**src/rtl/lc_instr_sequencer.sv**
```systemverilog
// Instruction sequencer for the layout-convert core: fetches one instruction at a time,
// meters pe2lc input beats and watches lc2res output beats for completion and tlast errors.
module lc_instr_sequencer #(
  parameter int CORE_INSTR_WIDTH = 64,
  parameter int CNT_WIDTH        = 16
) (
  input  logic                        clk,
  input  logic                        rst,
  input  logic                        ap_start,
  input  logic                        s_instr_tvalid,
  output logic                        s_instr_tready,
  input  logic [CORE_INSTR_WIDTH-1:0] s_instr_tdata,
  output logic [CORE_INSTR_WIDTH-1:0] core_instr_dout,
  output logic                        core_instr_empty_n,
  input  logic                        core_instr_read,
  input  logic                        pe_tvalid_i,
  output logic                        pe_tready_o,
  output logic                        core_pe_tvalid,
  input  logic                        core_pe_tready,
  input  logic                        res_tvalid,
  input  logic                        res_tready,
  input  logic                        res_tlast,
  output logic                        busy,
  output logic                        done,
  output logic                        halted,
  output logic                        err,
  output logic [31:0]                 instr_cnt
);

  typedef enum logic [2:0] {S_IDLE, S_LOAD, S_ISSUE, S_RUN, S_DONE, S_HALT} state_t;

  localparam logic [3:0]           OP_EOP  = 4'hF;
  localparam logic [CNT_WIDTH:0]   REM_ONE = {{CNT_WIDTH{1'b0}}, 1'b1};

  state_t                      state, state_nxt;
  logic                        start_r;
  logic [CORE_INSTR_WIDTH-1:0] instr_q;
  logic [CNT_WIDTH:0]          in_rem, out_rem;
  logic [CNT_WIDTH:0]          in_rem_nxt, out_rem_nxt;
  logic                        fetch, gate_open, in_beat, out_beat, out_cnt, err_hit;
  logic [3:0]                  opcode;

  assign opcode    = instr_q[63:60];
  assign fetch     = (state == S_IDLE) && start_r && s_instr_tvalid;
  assign gate_open = (state == S_RUN) && (in_rem != '0);
  assign in_beat   = gate_open && pe_tvalid_i && core_pe_tready;
  assign out_beat  = (state == S_RUN) && res_tvalid && res_tready;
  assign out_cnt   = out_beat && (out_rem != '0);

  // Beats past the declared count, a missing tlast on the final beat, or an early tlast.
  assign err_hit = out_beat && ((out_rem == '0) ||
                                ((out_rem == REM_ONE) && !res_tlast) ||
                                ((out_rem >  REM_ONE) &&  res_tlast));

  assign in_rem_nxt  = in_beat ? in_rem  - REM_ONE : in_rem;
  assign out_rem_nxt = out_cnt ? out_rem - REM_ONE : out_rem;

  // NOTE: sequential state uses non-blocking assignments so every register samples pre-edge values.
  always_ff @(posedge clk or posedge rst) begin
    if (rst) state <= S_IDLE;
    else     state <= state_nxt;
  end

  // NOTE: state_nxt gets a default before the case, otherwise unlisted paths infer a latch.
  always_comb begin
    state_nxt = state;
    unique case (state)
      S_IDLE:  if (fetch) state_nxt = S_LOAD;
      S_LOAD:  state_nxt = (opcode == OP_EOP) ? S_HALT : S_ISSUE;
      S_ISSUE: if (core_instr_read) state_nxt = S_RUN;
      S_RUN:   if ((in_rem_nxt == '0) && (out_rem_nxt == '0)) state_nxt = S_DONE;
      S_DONE:  state_nxt = S_IDLE;
      S_HALT:  state_nxt = S_HALT;
      default: state_nxt = S_IDLE;
    endcase
  end

  always_comb begin
    s_instr_tready     = 1'b0;
    core_instr_empty_n = 1'b0;
    core_instr_dout    = '0;
    busy               = 1'b1;
    done               = 1'b0;
    halted             = 1'b0;
    unique case (state)
      S_IDLE: begin
        s_instr_tready = start_r;
        busy           = 1'b0;
      end
      S_ISSUE: begin
        core_instr_empty_n = 1'b1;
        core_instr_dout    = instr_q;
      end
      S_DONE: done = 1'b1;
      S_HALT: begin
        halted = 1'b1;
        busy   = 1'b0;
      end
      default: ;
    endcase
  end

  assign core_pe_tvalid = gate_open && pe_tvalid_i;
  assign pe_tready_o    = gate_open && core_pe_tready;

  always_ff @(posedge clk or posedge rst) begin
    if (rst) begin
      start_r   <= 1'b0;
      instr_q   <= '0;
      in_rem    <= '0;
      out_rem   <= '0;
      err       <= 1'b0;
      instr_cnt <= '0;
    end else begin
      if (ap_start) start_r <= 1'b1;
      if (fetch)    instr_q <= s_instr_tdata;
      if (state == S_LOAD) begin
        in_rem  <= {1'b0, instr_q[CNT_WIDTH-1:0]} + REM_ONE;
        out_rem <= {1'b0, instr_q[2*CNT_WIDTH-1:CNT_WIDTH]} + REM_ONE;
      end else if (state == S_RUN) begin
        in_rem  <= in_rem_nxt;
        out_rem <= out_rem_nxt;
      end
      if (err_hit)          err       <= 1'b1;
      if (state == S_DONE)  instr_cnt <= instr_cnt + 32'd1;
    end
  end

endmodule
```
**config.mk**
```make
export PLATFORM = ihp-sg13g2
export DESIGN_NAME = lc_instr_sequencer
export DESIGN_NICKNAME = d
export VERILOG_FILES = /design/src/rtl/lc_instr_sequencer.sv
export SDC_FILE = /design/constraint.sdc
export NUM_CORES = 1
export LEC_CHECK = 0
export ABC_AREA = 1
export BUFFER_PORTS_ARGS = -buffer_cell sg13g2_buf_2
export CAP_MARGIN = 5
export CORE_UTILIZATION = 55
export CTS_CLUSTER_SIZE = 7
export DETAILED_ROUTE_END_ITERATION = 16
export PLACE_DENSITY = 0.83
export SYNTH_ARGS = -nofsm -noshare
export SYNTH_HDL_FRONTEND = slang
export SYNTH_SLANG_ARGS = --single-unit
```
**constraint.sdc**
```tcl
create_clock -name clk -period 3.22 [get_ports clk]
set_input_delay 0.483 -clock clk [delete_from_list [all_inputs] [get_ports clk]]
set_output_delay 0.483 -clock clk [all_outputs]
set_load 0.05 [all_outputs]
```
=== After elaboration in Yosys (flattened, before gate mapping) ===
Cells that the tools add are included.

* Register bits: 135
* Logic and storage cells: 65
* Input bits: 74
* Output and inout port bits: 104

* Mux-type cells: 17
* Eq/ne operators: 10
* Add/subtract/negate cells: 5
* Order comparisons: 1
* Reduce and logical (&&, ||, !) cells: 25

{| class="wikitable"
|+ Operator list
! operator !! count
|-
| $mux W17 || 6
|-
| $mux W64 || 1
|-
| $logic_not A17 Y1 || 3
|-
| $add A16 B1 Y17 const B || 2
|-
| $reduce_bool A17 Y1 || 2
|-
| $sub A17 B1 Y17 const B || 2
|-
| $add A32 B1 Y32 const B || 1
|-
| $eq A17 B1 Y1 const B || 1
|-
| $gt A17 B1 Y1 const B || 1
|-
| $pmux W3 S5 || 1
|-
| $logic_and A1 B1 Y1 || 13
|-
| $mux W3 || 4
|-
| $eq A3 B2 Y1 const B || 2
|-
| $eq A3 B3 Y1 const B || 2
|-
| $mux W1 || 5
|-
| $eq A4 B4 Y1 const B || 1
|-
| $ne A2 B2 Y1 const B || 2
|-
| $eq A3 B1 Y1 const B || 1
|-
| $logic_not A3 Y1 || 1
|-
| $reduce_and A3 Y1 || 1
|-
| $logic_or A1 B1 Y1 || 2
|-
| $ne A2 B1 Y1 const B || 1
|-
| $reduce_bool A2 Y1 || 1
|-
| $reduce_or A2 Y1 || 1
|-
| $logic_not A1 Y1 || 1
|}

=== Longest topological paths before layout ===
Gate-level depths: netlist of the first run.

* Depth in word-level cells: 9
* Gate-level depth with buffers: 26

=== Worst setup path after synthesis of the first run ===
No wires, ideal clock.

* Path kind: reg2out
* Start point: register state[1]
* End point: output core_instr_dout[35]
* Cell stages (with the launch flop): 7
* Required time: 2737 ps
* Path slack: 1148 ps
* Arrival: 1589 ps
* Cell sequence: dfrbpq_1 inv_1 nor3_1 inv_1 buf_1 buf_1 nor2b_1

* Cells in the longest elaborated chain, start to end: 2

{| class="wikitable"
|+ RTL lines
! item !! line !! text
|-
| start: declaration || 35 || <nowiki>state_t state, state_nxt;</nowiki>
|-
| start signal: assignment || 61 || <nowiki>else state <= state_nxt;</nowiki>
|-
| $eq A3 B2 Y1 || 85 || <nowiki>unique case (state)</nowiki>
|-
| $mux W64 || 85 ||
|-
| end: declaration || 13 || <nowiki>output logic [CORE_INSTR_WIDTH-1:0] core_instr_dout,</nowiki>
|}

No other way between the ends.

=== Final worst setup path of the first run ===
* Start point: register state[1]
* End point: output core_instr_dout[25]

Same word-level chain as after synthesis.

==> summary.txt, run 1 <==
Synth
  – Register bit count reported by yosys: 135
  – Post-synth top area share: 52.15%
  – Synth cell count leaders: dfrbpq_1, inv_1, nor2_1
  – Avg Cell Area, Syn: 15.33 um^2
  – Main area contributors after synthesis: dfrbpq_1, nor2_1, inv_1, nand2_1, mux2_1
  – Synth Flop Type: dfrbpq_1
  – Register area share after synthesis: 52.15%
  – Library cells used by synthesis: 30
  – Synth area leader: dfrbpq_1
  – Syn Std Cell Area: 12680 um^2
  – Net count after synthesis: 901
  – Leading cell type by number of instances after synthesis: dfrbpq_1
  – Post-synthesis cell count: 827
  – YS warnings: 1

Layout
  – Share of cells above drive strength 1: 24.52%
  – Area Growth Syn to Fin: 26.47%
  – Final #Nets: 1158
  – Design area: 16040 um^2
  – Fillers: 1004
  – Register Area: 6613 um^2
  – Area taken by multi-input logic gates: 5209 um^2
  – Final Util: 71.95%
  – Antenna diodes: 0

Global route
  – Overflow after GRT: 0
  – Initial antenna violation count: 0
  – GR Util All Layers: 9.906%
  – Vias in the first global route: 6053
  – First-pass GRT wire length: 39940 um
  – Largest net degree at the start of global routing: 17

Critical path
  – CP Buf/Inv Count: 6
  – R2R setup slack: 1.03 ns
  – Crit-path cells: inv_1 -> nor3_1 -> inv_1 -> buf_1 -> buf_1 -> buf_1 -> nor2_1 -> buf_2
  – Critical path class: reg2out
  – CP top delay family: buffers and inverters
  – Crit end category: output pin
  – Arr. time, crit path: 1.92 ns
  – CP Launch Type: flop
  – Most frequent CP cell: buf_1
  – CP max FO: 8
  – Critical Path RT: 2.74 ns
  – CP peak stage delay: 0.23 ns
  – Slowest CP cell: dfrbpq_1

Place
  – Number of port buffers: 177
  – Detail Placement HPWL: 20290 um
  – Placement Cell Area: 14500 um^2
  – Gpl congestion: 0.5773

Die
  – Row count: 39
  – Die width: 186.8 um
  – Die height: 186.8 um
  – Die area: 34910 um^2
  – Tapcells: 0
  – # IOs: 178
  – Initial core utilization: 56.89%
  – Core Area: 22290 um^2

Clocking
  – CTS tree: built
  – CTS Sinks: 135
  – Largest buffer count on any clock path: 3
  – Clock transition at path regs: 0.02 ns
  – CTS H-Tree Depth: 5
  – Quantity of gates resized following cts: 0
  – Total setup buffers inserted after CTS: 0
  – Hold_buf cts: 0
  – TritonCTS Buffers: 49
  – CTS root buffer: buf_8
  – Worst-Skew Late Latency: 0.36 ns

Detailed routing
  – Metal4 WL: 686 um
  – Via density: 5.577
  – Post-Route WL: 26060 um
  – Drt wl/cell: 23.93 um
  – Final ANT Viol Nets: 0
  – Via count: 6073
  – Routed wl Metal3: 10520 um
  – WL Metal2: 14850 um
  – Drt pass-1 iters: 5
  – DRT iter0 DRCs: 255
  – DRC Markers: 0

Timing
  – Max-fanout violation count: 1
  – Measured slew at the worst slew-check pin: 0.4972 ns
  – Slew Viols, Final: 0
  – Period minus WS final: 2.403 ns
  – Achievable clock frequency: 416.2 MHz
  – Final hold viol count: 0
  – Relative slew slack: 80.17%
  – Final period util: 74.62%
  – Unrepaired setup endpoints after global routing: false
  – Worst hold slack: 0.2841 ns
  – Setup_tns: 0 ns
  – Final Setup Violations: 0
  – Clock Skews: 0.004862 ns

Job
  – Max Cap Viol: 0

Pwr
  – Leak: 0.5122 uW
  – Power Dens Cells: 486.5 nW/um^2
  – Peak supply drop: 8.871 mV

Outcome
  – Failing checks: max-fanout violations
  – Run status: finished with violations

Min path
  – Path type of the worst min-delay path: reg2reg
==> cells in the final DEF (no fill, tap or decap), drive strengths merged <==
cell / n
a21o: 2
xnor2: 32
inv: 126
a221oi: 1
nor3: 34
and2: 4
mux2: 28
nand2: 99
nor2: 132
nand3b: 1
a21oi: 54
buf: 283
a22oi: 4
nor4: 10
and3: 1
nand2b: 8
o21ai: 43
xor2: 7
nand3: 34
nand4: 7
or2: 4
dfrbpq: 135
nor2b: 40
==> worst paths after layout <==
| path | endpoint | startpoint | depth (start not counted) |
|---|---|---|---|
| min in group asynchronous | instr_q[34] | rst | 3 |
| worst min register to register | instr_cnt[31] | instr_cnt[31] | 1 |
| worst max register to register | state[0] | state[0] | 18 |
| worst min-delay path | instr_cnt[31] | instr_cnt[31] | 1 |
| max in group asynchronous | instr_cnt[8] | rst | 6 |
| worst max-delay path | core_instr_dout[25] | state[1] | 8 |
==> power breakdown <==
group | switching (uW) | internal, uW
sequential | 226 | 3110
combinational | 1580 | 806
clock | 605 | 1480
total | 2410 | 5390
==> metal layers <==
layer | global-route usage, % | vias up | share of wire (%)
Metal5 | 0 | - | 0
Metal1 | - | 3262 | -
Metal3 | 14.69 | 120 | 40
Metal2 | 26.10 | 2691 | 57
Metal4 | 0.01283 | 0 | 2.6
==> final cells by class <==
cell class              instances  area share [%]
repair buffers                234           12.59
flip-flops and latches        135           41.24
clock buffers                  49           9.379
clock inverters                 7          0.2376
inverters                     119           4.073
multi-input cells             545           32.48
==> flip-flops by register name (all words and copies together) (netlist names) <==
signal,cells
instr_cnt,32
err,1
start_r,1
state,3
in_rem,17
instr_q,64
out_rem,17
==> logic make-up (layout without fill, tap and decap cells) <==
group	after synthesis	count (layout)	synth area share (%)
AND/OR/NAND/NOR	374	374	24.97
buffers and inverters	147	409	6.768
XOR/XNOR	39	39	4.464
flip-flops	135	135	52.15
multiplexers	28	28	4.006
AO/OA/AOI/OAI	104	104	7.639
==> through the flow <==
step,power (uW),instances,setup WS [ns]
after floorplan,5051,827,0.2233
after global placement,5669,1033,1.107
after detailed placement,5719,1033,1.024
after CTS,7828,1089,0.7863
after global routing,8155,1089,0.5785
final,7802,1089,0.8173
No activity file was read; power rests on OpenSTA's default activity.
==> run 2: changes to the inputs <==
Settings changed: CORE_UTILIZATION 55 to 49, PLACE_DENSITY 0.83 to 0.78.
Clock period 3.22 ns to 2.1 ns, I/O delays scaled along.
==> summary.txt, run 2 (synthesized netlist as in run 1, its figures left out) <==
Die
  – Tapcells: 0
  – Row count: 42
  – Die width: 195.9 um
  – Die area: 38370 um^2
  – Initial core utilization: 49.82%
  – # IOs: 178
  – Die height: 195.9 um
  – Core Area: 25450 um^2

Place
  – Gpl congestion: 0.5593
  – Number of port buffers: 177
  – Post-Place Cells: 1048
  – Detail Placement HPWL: 20630 um
  – Placement Cell Area: 14610 um^2

Critical path
  – R2R setup slack: 0.08 ns
  – Launch point of the worst reg-to-reg path: instr_q[16]
  – Slowest CP cell: dfrbpq_1
  – CP top delay family: simple AND/OR/NAND/NOR gates
  – CP peak stage delay: 0.19 ns
  – CP Buf/Inv Count: 10
  – Critical R2R Capture: out_rem[16]
  – R2r worst-path depth: 26
  – Critical Path RT: 2.33 ns
  – CP Launch Type: flop
  – Arr. time, crit path: 2.26 ns
  – Crit end category: flop
  – Critical path class: reg2reg
  – CP max FO: 3
  – Most frequent CP cell: nor2_2

Job
  – Max Cap Viol: 0

Pwr
  – Total chip power: 12130 uW
  – Power Dens Cells: 728.4 nW/um^2
  – Peak supply drop: 12.48 mV
  – Leak: 0.6740 uW

Global route
  – Largest net degree at the start of global routing: 17
  – GR Util All Layers: 9.029%
  – Initial antenna violation count: 0
  – First-pass GRT wire length: 40230 um
  – Overflow after GRT: 0
  – Vias in the first global route: 6125

Timing
  – Final Setup Violations: 0
  – Period minus WS final: 2.024 ns
  – Unrepaired setup endpoints after global routing: true
  – Final hold viol count: 0
  – Slew Viols, Final: 0
  – Achievable clock frequency: 494.1 MHz
  – Final period util: 96.38%
  – Clock Skews: 0.004108 ns
  – Setup_tns: 0 ns
  – Measured slew at the worst slew-check pin: 0.2559 ns
  – Max-fanout violation count: 1
  – Relative slew slack: 89.79%

Detailed routing
  – Final ANT Viol Nets: 0
  – Drt wl/cell: 23.52 um
  – WL Metal2: 15380 um
  – Drt pass-1 iters: 4
  – DRT iter0 DRCs: 314
  – Via density: 5.487
  – Routed wl Metal3: 10550 um
  – Metal4 WL: 1189 um
  – Post-Route WL: 27120 um
  – Via count: 6326
  – DRC Markers: 0

Layout
  – Final Util: 65.45%
  – Final #Nets: 1222
  – Fillers: 1249
  – Largest regs: instr_q (64), instr_cnt (32)
  – Most flops, register: instr_q
  – Final std cells w/o fill: 1153
  – Antenna diodes: 0
  – Commonest non-fill, non-tap cell in the layout: buf_2
  – Commonest non-fill, non-tap cells in the layout: buf_2, dfrbpq_1, inv_1, buf_1, nor2_1
  – Share of cells above drive strength 1: 27.15%
  – Design area: 16660 um^2
  – Largest register FFs: 64
  – Area Growth Syn to Fin: 31.38%

Min path
  – Hold-critical path endpoint: start_r
  – Worst Hold Path Cells: 2
  – Hold_sp: ap_start
  – Path type of the worst min-delay path: in2reg

Clocking
  – Worst-Skew Late Latency: 0.36 ns
  – Largest buffer count on any clock path: 3
  – TritonCTS Buffers: 49
  – CTS root buffer: buf_8
  – Hold_buf cts: 0
  – CTS H-Tree Depth: 5
  – Clock transition at path regs: 0.02 ns
  – CTS Sinks: 135
  – CTS tree: built

Outcome
  – Run status: finished with violations
  – Failing checks: max-fanout violations
## run 2: timing repair
item | CTS | global route
hold endpoints to repair | 0 | 0
pin swaps | 0 | 31
setup buffers | 0 | 49
gates resized for setup | 4 | 36
setup endpoints to repair | 44 | 19
## run 2: cell type report
class | count | area, um^2 | share of cell area, %
Clock buffer | 49 | 1504 | 9.029
Clock inverter | 7 | 38.10 | 0.2287
Inverter | 119 | 667.7 | 4.008
Multi-Input combinational cell | 545 | 5327 | 31.98
Sequential cell | 135 | 6628 | 39.78
Timing Repair Buffer | 298 | 2495 | 14.97
## run 2: worst max-delay path by stage
stage                 start            end  slack, ns  depth (start not counted)
3_3_place_gp   instr_cnt[2]  instr_cnt[29]       0.16                         16
3_5_place_dp     out_rem[2]       state[1]       0.09                         17
6_report        instr_q[16]    out_rem[16]       0.08                         26
4_1_cts         instr_q[17]    out_rem[16]       0.03                         26
5_1_grt         instr_q[16]    out_rem[16]      -0.10                         26
2_1_floorplan  instr_cnt[0]  instr_cnt[29]       0.10                         16
## run 2: power by group
group	switching, uW	internal, uW
logic	2510	1320
clock network	914	2260
registers	349	4770
## run 2: stage by stage
step | setup WS [ns] | hold slack (ns)
finish | 0.07604 | 0.1228
detailed placement | 0.08559 | 0.2751
global route | -0.1026 | 0.09538
CTS | 0.02754 | 0.1015
global placement | 0.1594 | 0.2735
floorplan | 0.1015 | 0.2692
## run 2: metal layers
layer	up-vias	part of all wire (%)	GRT usage [%]
Metal1	3405	-	-
Metal2	2746	57	24.21
Metal3	175	39	12.94
Metal4	0	4.4	0.3012
Metal5	-	0	0
## run 2: worst register-to-register path: stages (launching register included)
cell and delay, ns:
dfrbpq_1 0.19, nand2_2 0.08, nor2_2 0.09, inv_2 0.06, nor2_2 0.06, inv_2 0.04
nor2_2 0.06, inv_2 0.05, nor2_2 0.07, inv_2 0.05, nor2_2 0.07, inv_2 0.04
nor2_2 0.06, inv_1 0.04, nor2_2 0.06, inv_1 0.05, nor2_2 0.07, inv_1 0.06
nor2_2 0.10, inv_2 0.05, nor2_2 0.06, nand2_2 0.06, nor2_2 0.08, nand2_2 0.09
nor3_2 0.15, inv_1 0.06, o21ai_1 0.04
==> run 3: changes to the inputs <==
Settings changed: MAX_ROUTING_LAYER set to Metal4.
==> summary.txt, run 3 (synthesized netlist as in run 1, its figures left out) <==
Detailed routing
  – Final ANT Viol Nets: 0
  – Max layer used: Metal4
  – DRC Markers: 0
  – DRT iter0 DRCs: 339
  – Drt wl/cell: 23.61 um
  – Metal4 WL: 1050 um
  – Drt pass-1 iters: 4
  – Post-Route WL: 27220 um
  – Routed wl Metal3: 10570 um
  – WL Metal2: 15600 um
  – Via count: 6317
  – Via density: 5.479

Critical path
  – CP max FO: 3
  – Most frequent CP cell: nand2_2
  – Launch point of the worst reg-to-reg path: instr_cnt[3]
  – Critical path class: reg2reg
  – Critical Path Sink: instr_cnt[30]
  – R2R setup slack: 0.08 ns
  – R2r worst-path depth: 18
  – Critical Path RT: 2.34 ns
  – Slowest CP cell: dfrbpq_2
  – Crit-path cells: nand2_2 -> nor2_2 -> nand2_2 -> nor3_2 -> nand4_1 -> buf_2 -> nor3_2 -> nand4_1 -> nor3_2 -> buf_2 -> nand4_1 -> buf_1 -> nor2_2 -> nand3_1 -> nand2_1 -> nand2_2 -> nand2_2 -> nand2_2
  – Crit end category: flop
  – Arr. time, crit path: 2.27 ns
  – Origin of the worst setup path: instr_cnt[3]
  – CP peak stage delay: 0.19 ns
  – Critical R2R Capture: instr_cnt[30]
  – CP Launch Type: flop

Layout
  – Largest regs: instr_q (64), instr_cnt (32)
  – Area Growth Syn to Fin: 31.49%
  – Commonest non-fill, non-tap cell in the layout: buf_2
  – Final std cells w/o fill: 1153
  – Antenna diodes: 0
  – Largest register FFs: 64
  – Share of cells above drive strength 1: 27.41%
  – Design area: 16670 um^2
  – Most flops, register: instr_q
  – Commonest non-fill, non-tap cells in the layout: buf_2, dfrbpq_1, inv_1, buf_1, nor2_1
  – Final #Nets: 1222

Global route
  – Initial antenna violation count: 0
  – Largest net degree at the start of global routing: 17
  – GR Util All Layers: 12.54%
  – First-pass GRT wire length: 40330 um
  – Vias in the first global route: 6142
  – Overflow after GRT: 0

Pwr
  – Leak: 0.6738 uW
  – Power Dens Cells: 728.7 nW/um^2
  – Comb power frac: 31.7%
  – Sw Share: 31.23%
  – Peak supply drop: 12.49 mV
  – Clock share of power: 26.2%
  – NetSw: 3794 uW
  – Internal: 8356 uW
  – Total chip power: 12150 uW
  – Reg power frac: 42.1%

Clocking
  – CTS root buffer: buf_8
  – Worst-Skew Late Latency: 0.37 ns
  – CTS Sinks: 135
  – Largest buffer count on any clock path: 3
  – TritonCTS Buffers: 49
  – Clock transition at path regs: 0.02 ns
  – Hold_buf cts: 0
  – CTS H-Tree Depth: 5
  – CTS tree: built

Die
  – Tapcells: 0
  – # IOs: 178
  – Row count: 42
  – Die area: 38370 um^2
  – Die height: 195.9 um
  – Die width: 195.9 um
  – Initial core utilization: 49.82%
  – Core Area: 25450 um^2

Job
  – Max Cap Viol: 0

Timing
  – Final hold viol count: 0
  – Clock Skews: 0.005416 ns
  – Relative slew slack: 89.78%
  – Slew Viols, Final: 0
  – Unrepaired setup endpoints after global routing: true
  – Worst hold slack: 0.1222 ns
  – Achievable clock frequency: 494.1 MHz
  – Period minus WS final: 2.024 ns
  – Final period util: 96.38%
  – Max-fanout violation count: 1
  – Measured slew at the worst slew-check pin: 0.2562 ns
  – Final Setup Violations: 0

Place
  – Detail Placement HPWL: 20630 um
  – Placement Cell Area: 14610 um^2
  – Gpl congestion: 0.7013
  – Number of port buffers: 177
  – Post-Place Cells: 1048

Min path
  – Path type of the worst min-delay path: in2reg

Outcome
  – Run status: finished with violations
  – Failing checks: max-fanout violations
[run 3: cell types whose count changed in the layout (fill, tap and decap cells not counted)]
cell,delta
nand2_2,+1
nor2_2,+1
nor2_1,-1
nand2_1,-1
nor3_2,+1
nor3_1,-1
[run 3: power by group through the flow]
stage | registers, uW | logic [uW] | clock network (uW)
floorplan | 5080 | 2640 | 0
global placement | 5110 | 3650 | 0
detailed placement | 5120 | 3700 | 0
CTS | 5110 | 3730 | 3210
global route | 5180 | 4190 | 3350
finish | 5120 | 3850 | 3180
[run 3: final cells by class]
class | count | area (um^2)
clock buffers | 49 | 1504
multi-input cells | 545 | 5342
flip-flops and latches | 135 | 6628
inverters | 119 | 667.7
fillers | 1243 | 8778
repair buffers | 298 | 2495
clock inverters | 7 | 38.10
[run 3: metal layers]
layer   global-route usage, %  vias to the layer above
Metal1                      -                     3398
Metal2                  24.26                     2753
Metal3                  12.94                      166
Metal4                 0.3012                        0
Metal5                      -                        -
[run 3: per-stage QoR]
stage                     setup WS, ns  util [%]  TNS [ns]
after floorplan                 0.1015         -         0
after global placement          0.1594     57.40         0
after detailed placement       0.08559     57.40         0
after CTS                      0.02754     63.52         0
after global routing          -0.09867     65.51   -0.4510
final                          0.07595     65.51         0
[run 3: critical path, delay by kind of cell, from the launching register on]
family,cells,cell delay [ns]
AND/OR/NAND/NOR,15,1.37
buffers and inverters,3,0.34
flip-flops,1,0.19
[run 3: how the worst min path moves through the flow]
stage,startpoint,to,depth (start not counted)
floorplan,instr_q[59],instr_q[59],2
global placement,err,err,2
detailed placement,err,err,2
CTS,s_instr_tdata[5],instr_q[5],3
global route,s_instr_tdata[9],instr_q[9],3
finish,ap_start,start_r,2
[run 3: repair_timing]
item / 4_1_cts / 5_1_grt
resized for setup: 4 / 39
endpoints found under the setup margin: 44 / 19
setup buffers: 0 / 49
pin swaps: 0 / 32
